$ cat config.mk
export PLATFORM = asap7
export DESIGN_NAME = utx_seq
export DESIGN_NICKNAME = d
export VERILOG_FILES = /design/src/rtl/tester_pkg.sv /design/src/rtl/utx_fifo.sv /design/src/rtl/utx_seq.sv
export SDC_FILE = /design/constraint.sdc
export NUM_CORES = 1
export LEC_CHECK = 0
export ABC_AREA = 1
export BUFFER_PORTS_ARGS = -buffer_cell BUFx2_ASAP7_75t_R
export CORE_UTILIZATION = 60
export CORNER = TC
export DETAILED_ROUTE_END_ITERATION = 8
export HOLD_SLACK_MARGIN = 12.0
export PLACE_DENSITY = 0.83
export SLEW_MARGIN = 15
export SYNTH_ARGS = -nofsm -noshare
export SYNTH_HDL_FRONTEND = slang
export SYNTH_SLANG_ARGS = --single-unit
$ cat constraint.sdc
# times in ps, capacitances in fF
create_clock -name in_clk -period 460 [get_ports in_clk]
set_clock_uncertainty 15 [all_clocks]
set_input_delay 69 -clock in_clk [delete_from_list [all_inputs] [get_ports in_clk]]
set_output_delay 69 -clock in_clk [all_outputs]
set_load 1 [all_outputs]
$ cat src/rtl/tester_pkg.sv
// Shared tester definitions: result word width and the transmit sequencer states.
// UTX_SEQ_EOL_EN adds the LOAD_EOL state used for the optional terminator word.
package tester_pkg;

  localparam int UTX_WORD_W = 6;

  typedef enum logic [2:0] {
    IDLE,
    LOAD,
`ifdef UTX_SEQ_EOL_EN
    LOAD_EOL,
`endif
    START,
    WAIT
  } utx_seq_state_t;

endpackage

$ cat src/rtl/utx_fifo.sv
// Circular-buffer FIFO with wrap-bit pointers; flush overrides push and pop.
module utx_fifo #(
  parameter int DEPTH = 16,
  parameter int W     = 6,
  localparam int AW   = $clog2(DEPTH),
  localparam int PW   = AW + 1
) (
  input  logic          clk,
  input  logic          rst_n,
  input  logic          push,
  input  logic          pop,
  input  logic          flush,
  input  logic [W-1:0]  wr_data,
  output logic [W-1:0]  rd_data,
  output logic          full,
  output logic          empty,
  output logic [PW-1:0] level
);

  logic [PW-1:0] wr_ptr;
  logic [PW-1:0] rd_ptr;
  logic [W-1:0]  mem [DEPTH];
  logic          do_push;
  logic          do_pop;

  assign full    = (wr_ptr[AW-1:0] == rd_ptr[AW-1:0]) && (wr_ptr[AW] != rd_ptr[AW]);
  assign empty   = (wr_ptr == rd_ptr);
  assign level   = wr_ptr - rd_ptr;
  assign rd_data = mem[rd_ptr[AW-1:0]];
  assign do_push = push && !full && !flush;
  assign do_pop  = pop && !empty && !flush;

  // NOTE: state registers use non-blocking assignments so every flop samples pre-edge values.
  always_ff @(posedge clk or negedge rst_n) begin
    if (!rst_n) begin
      wr_ptr <= '0;
      rd_ptr <= '0;
    end else if (flush) begin
      rd_ptr <= wr_ptr;
    end else begin
      if (do_push) wr_ptr <= wr_ptr + 1'b1;
      if (do_pop)  rd_ptr <= rd_ptr + 1'b1;
    end
  end

  // NOTE: storage is deliberately not reset; empty/full come from the pointers alone.
  always_ff @(posedge clk) begin
    if (do_push) mem[wr_ptr[AW-1:0]] <= wr_data;
  end

endmodule

$ cat src/rtl/utx_seq.sv
// Transmit sequencer feeding uart_tx one buffered word per start/done handshake.
// Optional terminator word after each drained burst when UTX_SEQ_EOL_EN is defined.
module utx_seq
  import tester_pkg::*;
#(
  parameter int                    DEPTH    = 16,
  parameter logic [UTX_WORD_W-1:0] EOL_CODE = 6'h0A,
  localparam int                   LW       = $clog2(DEPTH) + 1
) (
  input  logic                  in_clk,
  input  logic                  in_rst,
  input  logic [UTX_WORD_W-1:0] in_wr_data,
  input  logic                  in_wr_vld,
  output logic                  out_wr_rdy,
  input  logic                  in_flush,
  output logic [LW-1:0]         out_level,
  output logic                  out_drop,
  output logic [UTX_WORD_W-1:0] out_mem,
  output logic                  out_utx_st,
  input  logic                  in_utx_bs,
  input  logic                  in_utx_rd
);

  utx_seq_state_t        state;
  logic                  fifo_full;
  logic                  fifo_empty;
  logic                  fifo_pop;
  logic [UTX_WORD_W-1:0] fifo_head;
  logic                  unused_in;

  assign out_wr_rdy = !fifo_full;
  assign fifo_pop   = (state == LOAD);

  utx_fifo #(
    .DEPTH (DEPTH),
    .W     (UTX_WORD_W)
  ) u_fifo (
    .clk     (in_clk),
    .rst_n   (in_rst),
    .push    (in_wr_vld),
    .pop     (fifo_pop),
    .flush   (in_flush),
    .wr_data (in_wr_data),
    .rd_data (fifo_head),
    .full    (fifo_full),
    .empty   (fifo_empty),
    .level   (out_level)
  );

  always_ff @(posedge in_clk or negedge in_rst) begin
    if (!in_rst) begin
      out_drop <= 1'b0;
    end else if (in_flush) begin
      out_drop <= 1'b0;
    end else if (in_wr_vld && fifo_full) begin
      out_drop <= 1'b1;
    end
  end

  // Busy is not consulted: a start issued while uart_tx is busy is simply
  // covered by waiting for that transfer's done pulse.
`ifdef UTX_SEQ_EOL_EN
  logic eol_pending;

  assign unused_in = in_utx_bs;

  always_ff @(posedge in_clk or negedge in_rst) begin
    if (!in_rst) begin
      eol_pending <= 1'b0;
    end else if (state == LOAD) begin
      eol_pending <= 1'b1;
    end else if (state == LOAD_EOL) begin
      eol_pending <= 1'b0;
    end
  end
`else
  assign unused_in = in_utx_bs ^ (^EOL_CODE);
`endif

  always_ff @(posedge in_clk or negedge in_rst) begin
    if (!in_rst) begin
      state      <= IDLE;
      out_mem    <= '0;
      out_utx_st <= 1'b0;
    end else begin
      out_utx_st <= 1'b0;
      case (state)
        IDLE: begin
          if (!fifo_empty) begin
            state <= LOAD;
`ifdef UTX_SEQ_EOL_EN
          end else if (eol_pending) begin
            state <= LOAD_EOL;
`endif
          end
        end
        LOAD: begin
          out_mem    <= fifo_head;
          out_utx_st <= 1'b1;
          state      <= START;
        end
`ifdef UTX_SEQ_EOL_EN
        LOAD_EOL: begin
          out_mem    <= EOL_CODE;
          out_utx_st <= 1'b1;
          state      <= START;
        end
`endif
        START: state <= WAIT;
        WAIT: begin
          if (in_utx_rd) state <= IDLE;
        end
        default: state <= IDLE;
      endcase
    end
  end

endmodule
==> flow_summary.ini, run 1 <==
[status]
status = complete, no violations

[placement]
dp_slack_ps = 81.0
hpwlAfterDp_um = 1250
gp_congestion = 0.569
io_buffers = 24

[global_routing]
grt_pass1_vias = 6166
grt_max_degree = 27
grt_util_all_layers_pct = 10.8
grt_pass1_wl_um = 3130
grt_remaining_overflow = 0

[finish]
num-nets-final = 869
area_growth_pct = 7.47
fillCellCount = 903
antennaDiodeCount = 0
final_util_pct = 65.3
layout-drive-gt1-share_pct = 15.3

[route]
vias_per_cell = 7.20
initialDrtViolationCount = 103
routed_wirelength_um = 1990
dr.pass1.iters = 4
routedWlPerCell_um = 2.06
drc_errors = 0
postRouteAntennaNets = 0
num_vias = 6952

[yosys]
syn_inst = 821
synth.distinct_cells = 27
ys_ff_latch = 116
synth-warning-count = 1
synthAdderAreaFrac_pct = 0.383
yosysSeqAreaShare_pct = 33.3
synthTopCellsByArea = DFFHQNx1 (26%), NAND3x1 (16%), OAI21x1 (12%), NAND2x1 (9.9%), DFFASRHQNx1 (7.1%)
synth_top_area_cell = DFFHQNx1
yosysMostFrequentCell = INVx1
async_reset_ff_share_pct = 17.2
yosys.area_share.simple_pct = 29.3
synth.avg_cell_area_um2 = 0.130
synth-compound-area-share_pct = 23.4
synthFlopType = DFFHQNx1
synth_xor_area_share_pct = 2.55
syn_area_um2 = 107
netlist_top_cells_count = INVx1 (126), NAND2x1 (121), OAI21x1 (107)
synth_comb_area_leader = simple AND/OR/NAND/NOR gates
synth_top_area_share_pct = 26.2

[timing]
period_needed_ps = 440
tns_ps = 0
worstMarginPinSlew_ps = 131
drv_slew = 0
hold_viol = 0
rsz0062_at_grt = false
setup_slack_ps = 20.4
fin_crit_sh_pct = 95.6
max_slew_margin_pct = 59.0
final-setup-viol-count = 0
fmax_mhz = 2270

[clock_network]
clock_sinks = 116
cts_inserted_buffers = 17
h-tree-depth = 4
ctsResizeCount = 0
clk_latency_ps = 83
cts-root-buf = BUFx4
cts.path.max_buffers = 2
tritoncts = done
path_clk_slew_ps = 14

[floorplan]
core_area_um2 = 176
placementRows = 49
fp.dieH_um = 15.3
ioPinCount = 26
start_util_pct = 60.7
die_area_um2 = 235
die_w_um = 15.3

[power_and_ir_drop]
swShare_pct = 43.1
ir_drop_v = 0.00477
p_seq_share_pct = 30.6
clkPwrFrac_pct = 16.3
internal_power_uw = 1140
p_switching_uw = 859
p_comb_share_pct = 53.0
cellPowerDensity_nw_per_um2 = 17400
power_leakage_uw = 0.0835

[critical_path]
cpMostUsedCell = FAx1
cpPeakStageDelay_ps = 81
cp.required_ps = 376
cp.buffers_inverters = 2
cp_max_fo = 6
criticalPathCategory = flop to output port
crit_path_cell_trace = INVx1, NOR2x1, FAx1, FAx1, XOR2x2, BUFx2
startpoint_type = flop
end_kind = output port
critical-path-top-delay-family = flip-flops
crit_slowest_cell = DFFASRHQNx1
crit_arrival_ps = 356

[min_path]
hp-class = input port to flop

[job]
cap_violations = 0
==> logic make-up after synthesis <==
kind of cell / after synthesis
and+or+nand+nor: 267
AOI/OAI and AO/OA: 222
buffers and inverters: 196
DFF: 116
xor gates and xnor gates: 17
adders and majority gates: 2
other: 1
==> power groups by stage <==
stage	clock, uW	combinational, uW	sequential, uW
after floorplan	0	939	607
after global placement	0	1030	620
after detailed placement	0	1040	622
after CTS	327	1050	613
after global routing	338	1110	618
final	326	1060	611
==> sequential cells by signal, indices dropped and copies added (netlist names) <==
| register | cells |
|---|---|
| u_fifo.wr_ptr | 5 |
| u_fifo.rd_ptr | 5 |
| out_utx_st | 1 |
| state | 2 |
| out_drop | 1 |
| out_mem | 6 |
| u_fifo.mem | 96 |
==> final cells by class <==
type	instances	area, um^2	area share [%]
clock buffer	29	4.81	4.20
timing repair buffer	62	5.22	4.55
inverter	130	5.74	5.01
clock inverter	2	0.146	0.127
multi-input combinational	508	59.5	51.8
sequential	116	35.6	31.0
tie	20	0.875	0.763
tap	98	2.86	2.49
==> metrics by stage <==
| stage | instance area (um^2) | cells | hold slack [ps] | power (uW) |
|---|---|---|---|---|
| detailed placement | 109 | 924 | 48.0 | 1660 |
| CTS | 114 | 960 | 12.6 | 1990 |
| floorplan | 108 | 840 | 32.8 | 1550 |
| finish | 115 | 965 | 16.5 | 2000 |
| global route | 115 | 965 | 14.4 | 2060 |
| global placement | 109 | 924 | 47.7 | 1660 |
==> layout by cell type, fill, tap and decap left out <==
cell,count
XNOR2x2,6
AO221x1,1
INVx3,2
NOR2x2,5
TIEHIx1,20
OA21x2,8
AO21x1,57
NOR2x1,27
DFFASRHQNx1,20
DFFHQNx1,96
INVx2,4
OAI21x1,107
XOR2x2,11
NAND2x1,121
AND2x2,6
BUFx10,19
BUFx4f,4
AND3x1,2
AOI22x1,12
INVx1,126
BUFx4,1
NAND3x1,105
BUFx6f,4
OR3x1,1
BUFx3,28
AOI21x1,31
FAx1,2
BUFx2,35
AOI221x1,6
==> worst min-delay path, stage by stage <==
cell	delay, ps
BUFx2	13
BUFx2	16
AO21x1	21
OAI21x1	9
==> per-layer routing <==
metal  routed length, um  global-route usage (%)  part of all wire, %  up-vias
M3                  1030                    22.6                   52      403
M5                    33                    2.29                  1.7        0
M4                   208                    2.56                   10       34
M7                     0                       0                    0        -
M2                   718                    25.1                   36     3839
M1                     -                       -                    -     2676
M6                     0                       0                    0        0
==> what timing repair did <==
action	in CTS	in global routing
setup buffers	0	4
hold buffers	5	1
hold endpoints to repair	23	1
endpoints found under the setup margin	0	3
==> final timing paths <==
check | from | end | slack, ps | depth (start not counted)
setup / recovery | u_fifo.wr_ptr[0] | out_level[3] | 20 | 6
hold / removal | in_utx_rd | state[0] | 16 | 4
min in group asynchronous | in_rst | out_mem[2] | 27 | 4
setup reg to reg | u_fifo.wr_ptr[0] | u_fifo.wr_ptr[3] | 76 | 7
max in group asynchronous | in_rst | u_fifo.wr_ptr[4] | 372 | 4
hold reg to reg | u_fifo.mem[2][2] | u_fifo.mem[2][2] | 48 | 3
Power figures use the tool's default switching activity.
==> inputs of run 2 (changes only) <==
- CORE_UTILIZATION: 60 -> 29
- PLACE_DENSITY: 0.83 -> 0.49
==> flow_summary.ini, run 2 (synthesis gave the netlist of run 1 again) <==
[critical_path]
reg2reg_depth = 6
criticalPathCategory = flop to output port
cpPeakStageDelay_ps = 78
crit_path_cell_trace = BUFx3, NOR2x1, FAx1, FAx1, XOR2x2, BUFx2
cp_max_fo = 12
startpoint_type = flop
r2r_end = u_fifo.wr_ptr[3]
cp.required_ps = 376
r2r_slack_ps = 75
crit_slowest_cell = DFFASRHQNx1
cp.buffers_inverters = 2
end_kind = output port
r2r-start = u_fifo.wr_ptr[1]
crit_arrival_ps = 355
critical-path-top-delay-family = flip-flops
cpMostUsedCell = FAx1

[power_and_ir_drop]
clkPwrFrac_pct = 19.8
power_leakage_uw = 0.0869
ir_drop_v = 0.00413
internal_power_uw = 1220
p_comb_share_pct = 51.1
p_switching_uw = 893
swShare_pct = 42.3
p_seq_share_pct = 29.2
cellPowerDensity_nw_per_um2 = 17900

[floorplan]
die_w_um = 21.2
die_area_um2 = 449
placementRows = 70
start_util_pct = 29.5
core_area_um2 = 361
fp.dieH_um = 21.2
ioPinCount = 26

[finish]
finalNonFillerCells = 1013
mostFrequentLayoutCells = INVx1 (126), NAND2x1 (121), OAI21x1 (107), NAND3x1 (105), DFFHQNx1 (96)
largest_reg_flops = 96
area_growth_pct = 10.5
antennaDiodeCount = 0
fillCellCount = 1759
num-nets-final = 874
mostFrequentLayoutCell = INVx1
layout-drive-gt1-share_pct = 15.9

[placement]
hpwlAfterDp_um = 1550
placed_cells = 970
dp_slack_ps = 80.8
gp_congestion = 0.553
io_buffers = 24

[route]
postRouteAntennaNets = 0
routed_wirelength_um = 2450
vias_per_cell = 6.80
num_vias = 6885
drc_errors = 0
dr.pass1.iters = 4
routedWlPerCell_um = 2.42
wl_m4_um = 112
initialDrtViolationCount = 97
wl_m2_um = 1120
m3_length_um = 1180

[min_path]
hp-class = input port to async pin

[timing]
rsz0062_at_grt = false
final-setup-viol-count = 0
hold_viol = 0
worstMarginPinSlew_ps = 143
fin_crit_sh_pct = 95.5
period_needed_ps = 439
setup_slack_ps = 20.8
fmax_mhz = 2280
max_slew_margin_pct = 55.4
drv_slew = 0
tns_ps = 0

[status]
status = complete, no violations

[clock_network]
cts_inserted_buffers = 17
cts.path.max_buffers = 2
h-tree-depth = 4
tritoncts = done
path_clk_slew_ps = 15
clock_sinks = 116
clk_latency_ps = 84
cts-root-buf = BUFx4

[global_routing]
grt_remaining_overflow = 0
grt_max_degree = 27
grt_util_all_layers_pct = 6.70
grt_pass1_wl_um = 3670
grt_pass1_vias = 6206

[job]
cap_violations = 0
[run 2: cell types whose count changed in the layout (fill, tap and decap cells not counted)]
cell | previous run | this run
INVx6 | 0 | 1
INVx3 | 2 | 4
BUFx4f | 4 | 1
BUFx2 | 35 | 30
BUFx3 | 28 | 32
BUFx6f | 4 | 6
INVx5 | 0 | 1
BUFx24 | 0 | 4
[run 2: through the flow]
step                      area (um^2)  power, uW  hold slack (ps)  util [%]
final                             118       2110             15.5      32.6
after floorplan                   108       1550             32.8         -
after CTS                         117       2120             12.0      32.5
after global placement            111       1700             48.0      30.6
after global routing              118       2200             13.0      32.6
after detailed placement          111       1700             48.2      30.6
[run 2: repair_timing]
| item | in CTS | in global routing |
|---|---|---|
| hold buffers | 5 | 0 |
| endpoints found under the setup margin | 0 | 3 |
| gates resized for setup | 0 | 0 |
| endpoints found under the hold margin | 25 | 0 |
| setup buffers | 0 | 6 |
[run 2: worst max path at each step]
stage	start	to	slack (ps)	cells after the start
after CTS	u_fifo.rd_ptr[0]	out_level[2]	3	6
final	u_fifo.rd_ptr[0]	out_level[3]	21	6
after floorplan	u_fifo.wr_ptr[1]	u_fifo.mem[5][5]	112	9
after detailed placement	u_fifo.wr_ptr[0]	u_fifo.wr_ptr[3]	81	6
after global routing	u_fifo.rd_ptr[0]	out_level[2]	3	6
after global placement	u_fifo.wr_ptr[0]	u_fifo.wr_ptr[3]	81	6
[run 2: worst reg2reg max path, stage by stage, from the launching register on]
cell,delay [ps]
DFFASRHQNx1,96
XOR2x2,43
NOR2x1,12
NAND2x1,17
OAI21x1,55
NOR2x2,70
XOR2x2,56
[run 2: layer usage]
| layer | GRT usage (%) | part of all wire, % | up-vias |
|---|---|---|---|
| M1 | - | - | 2687 |
| M2 | 16.8 | 46 | 3958 |
| M3 | 13.1 | 48 | 213 |
| M4 | 1.45 | 4.6 | 27 |
| M5 | 1.28 | 1.2 | 0 |
| M6 | 0 | 0 | 0 |
| M7 | 0 | 0 | - |
[run 2: power by group through the flow]
stage | registers (uW) | clock network (uW) | logic, uW
finish | 616 | 418 | 1080
global route | 624 | 433 | 1140
CTS | 621 | 422 | 1080
detailed placement | 631 | 0 | 1070
global placement | 630 | 0 | 1070
floorplan | 607 | 0 | 939
[run 2: layout make-up]
class	instances	area (um^2)	area share, %
Clock buffer	26	5.92	5.02
Clock inverter	6	0.510	0.433
Inverter	130	5.74	4.87
Multi-Input combinational cell	508	59.5	50.4
Sequential cell	116	35.6	30.2
Tap cell	140	4.08	3.46
Tie cell	20	0.875	0.742
Timing Repair Buffer	67	5.79	4.91
==> inputs of run 3 (changes only) <==
- ABC_AREA: 1 -> unset
==> flow_summary.ini, run 3 <==
[yosys]
synth_top_area_share_pct = 33.8
synth-compound-area-share_pct = 22.3
async_reset_ff_share_pct = 17.2
yosys.area_share.simple_pct = 23.7
synthAdderAreaFrac_pct = 0.809
ys_ff_latch = 116
synth-warning-count = 1
synth_comb_area_leader = simple AND/OR/NAND/NOR gates
synth.avg_cell_area_um2 = 0.139
syn_area_um2 = 82.9
syn_inst = 596
synth_top_area_cell = DFFHQNx1
synthFlopType = DFFHQNx1
synthTopCellsByArea = DFFHQNx1 (34%), NOR2x1 (11%), DFFASRHQNx1 (9.1%), AOI21x1 (6.3%), AO21x2 (6.3%)
yosysSeqAreaShare_pct = 42.9
synth.distinct_cells = 32
netlist_top_cells_count = NOR2x1 (105), DFFHQNx1 (96), AO21x1 (52)
synth_xor_area_share_pct = 3.09
yosysMostFrequentCell = NOR2x1

[global_routing]
grt_remaining_overflow = 0
grt_pass1_vias = 4857
grt_max_degree = 51
grt_pass1_wl_um = 2630
grt_util_all_layers_pct = 5.91

[clock_network]
clk_latency_ps = 85
cts.path.max_buffers = 2
cts_inserted_buffers = 17
tritoncts = done
h-tree-depth = 4
cts-root-buf = BUFx4
clock_sinks = 116
ctsResizeCount = 0
path_clk_slew_ps = 15

[timing]
fmax_mhz = 2290
rsz0062_at_grt = false
hold_slack_ps = 18.0
worstMarginPinSlew_ps = 206
hold_viol = 0
tns_ps = 0
drv_slew = 0
max_slew_margin_pct = 35.7
fin_crit_sh_pct = 94.7
period_needed_ps = 436
final-setup-viol-count = 0

[route]
dr.pass1.iters = 3
drc_errors = 0
routed_wirelength_um = 1690
postRouteAntennaNets = 0
initialDrtViolationCount = 147
num_vias = 5292
routedWlPerCell_um = 2.19
vias_per_cell = 6.88

[finish]
num-nets-final = 646
mostFrequentLayoutCell = NOR2x1
final_area_um2 = 92.0
largest_reg_flops = 96
antennaDiodeCount = 0
layout-drive-gt1-share_pct = 37.1
area_growth_pct = 10.9
mostFrequentLayoutCells = NOR2x1 (105), DFFHQNx1 (96), AO21x1 (52), AO21x2 (51), AND2x2 (50)

[critical_path]
criticalPathCategory = flop to output port
r2r_end = u_fifo.wr_ptr[4]
end_kind = output port
crit_arrival_ps = 352
reg2reg_depth = 4
cp_max_fo = 7
startpoint_type = flop
r2r_slack_ps = 97
cp.required_ps = 376
r2r-start = u_fifo.rd_ptr[2]

[floorplan]
die_w_um = 18.9
die_area_um2 = 358
ioPinCount = 26
start_util_pct = 29.4
placementRows = 62
core_area_um2 = 282
fp.dieH_um = 18.9

[placement]
place_area_um2 = 84.7
hpwlAfterDp_um = 1130
io_buffers = 24
gp_congestion = 0.538

[power_and_ir_drop]
ir_drop_v = 0.00468
power_leakage_uw = 0.0720
cellPowerDensity_nw_per_um2 = 20500

[min_path]
worstHoldStart = in_wr_data[1]
holdPathEnd = u_fifo.mem[11][1]
min_delay_path_depth = 2
hp-class = input port to flop

[status]
status = complete, no violations

[job]
cap_violations = 0
==> run 3: cell types whose count changed after synthesis, moves of 13 or more <==
cell and change:
AO21x2 +51, NAND3x1 -105, NOR2x1 +78, AND4x2 +13
AOI21x1 +14, OAI21x1 -106, INVx1 -103, AND2x2 +44
BUFx3 -13, BUFx2 -18, NAND2x1 -104
==> run 3: critical path, stage by stage (launching register included) <==
cell	delay [ps]
DFFASRHQNx1	80
AND2x2	36
FAx1	36
MAJx2	35
MAJx2	24
XNOR2x2	34
BUFx2	19
==> run 3: layout make-up <==
cell class,count,area [um^2]
clock inverter,6,0.539
multi-input combinational,410,41.4
inverter,24,1.08
sequential,116,35.6
clock buffer,26,5.58
tie,20,0.875
fill,1276,190
tap,124,3.62
timing repair buffer,43,3.30
==> run 3: routing by layer <==
layer | global-route usage, % | wire, um | part of all wire [%] | up-vias
M4 | 1.79 | 100 | 5.9 | 21
M1 | - | - | - | 2064
M6 | 0 | 0 | 0 | 0
M7 | 0 | 0 | 0 | -
M2 | 13.9 | 738 | 44 | 2993
M3 | 11.6 | 818 | 49 | 214
M5 | 1.49 | 28 | 1.7 | 0
==> run 3: worst max-delay path by stage <==
stage,slack (ps),start,endpoint,cells after the start
floorplan,78,u_fifo.rd_ptr[0],out_level[4],7
CTS,8,u_fifo.rd_ptr[1],out_level[4],6
global placement,100,u_fifo.rd_ptr[1],out_level[4],6
finish,24,u_fifo.wr_ptr[0],out_level[4],6
global route,7,u_fifo.wr_ptr[0],out_level[4],6
detailed placement,98,u_fifo.rd_ptr[1],out_level[4],6
==> run 3: repair_timing <==
| item | in CTS | in global routing |
|---|---|---|
| hold buffers | 5 | 3 |
| endpoints found under the hold margin | 26 | 2 |
| endpoints found under the setup margin | 0 | 1 |
| setup buffers | 0 | 6 |
==> run 3: cells by family (layout without fill, tap and decap cells) <==
logic type,count (synthesis),after routing
fa+ha+maj,4,4
buf+inv,69,99
simple gates,217,217
other cells,1,20
xor+xnor,16,16
compound gates,173,173
flops,116,116
==> run 3: metrics by stage <==
step,util [%],power [uW],worst slack (ps),instances
finish,32.6,1890,24.2,769
global route,32.6,1950,7.26,769
CTS,32.3,1880,7.82,760
detailed placement,30.0,1490,97.6,723
global placement,30.0,1480,100,723
floorplan,-,1400,78.3,615
==> run 3: where the power goes <==
part	switching, uW	internal (uW)
Combinational	350	431
Clock	134	260
Sequential	131	580
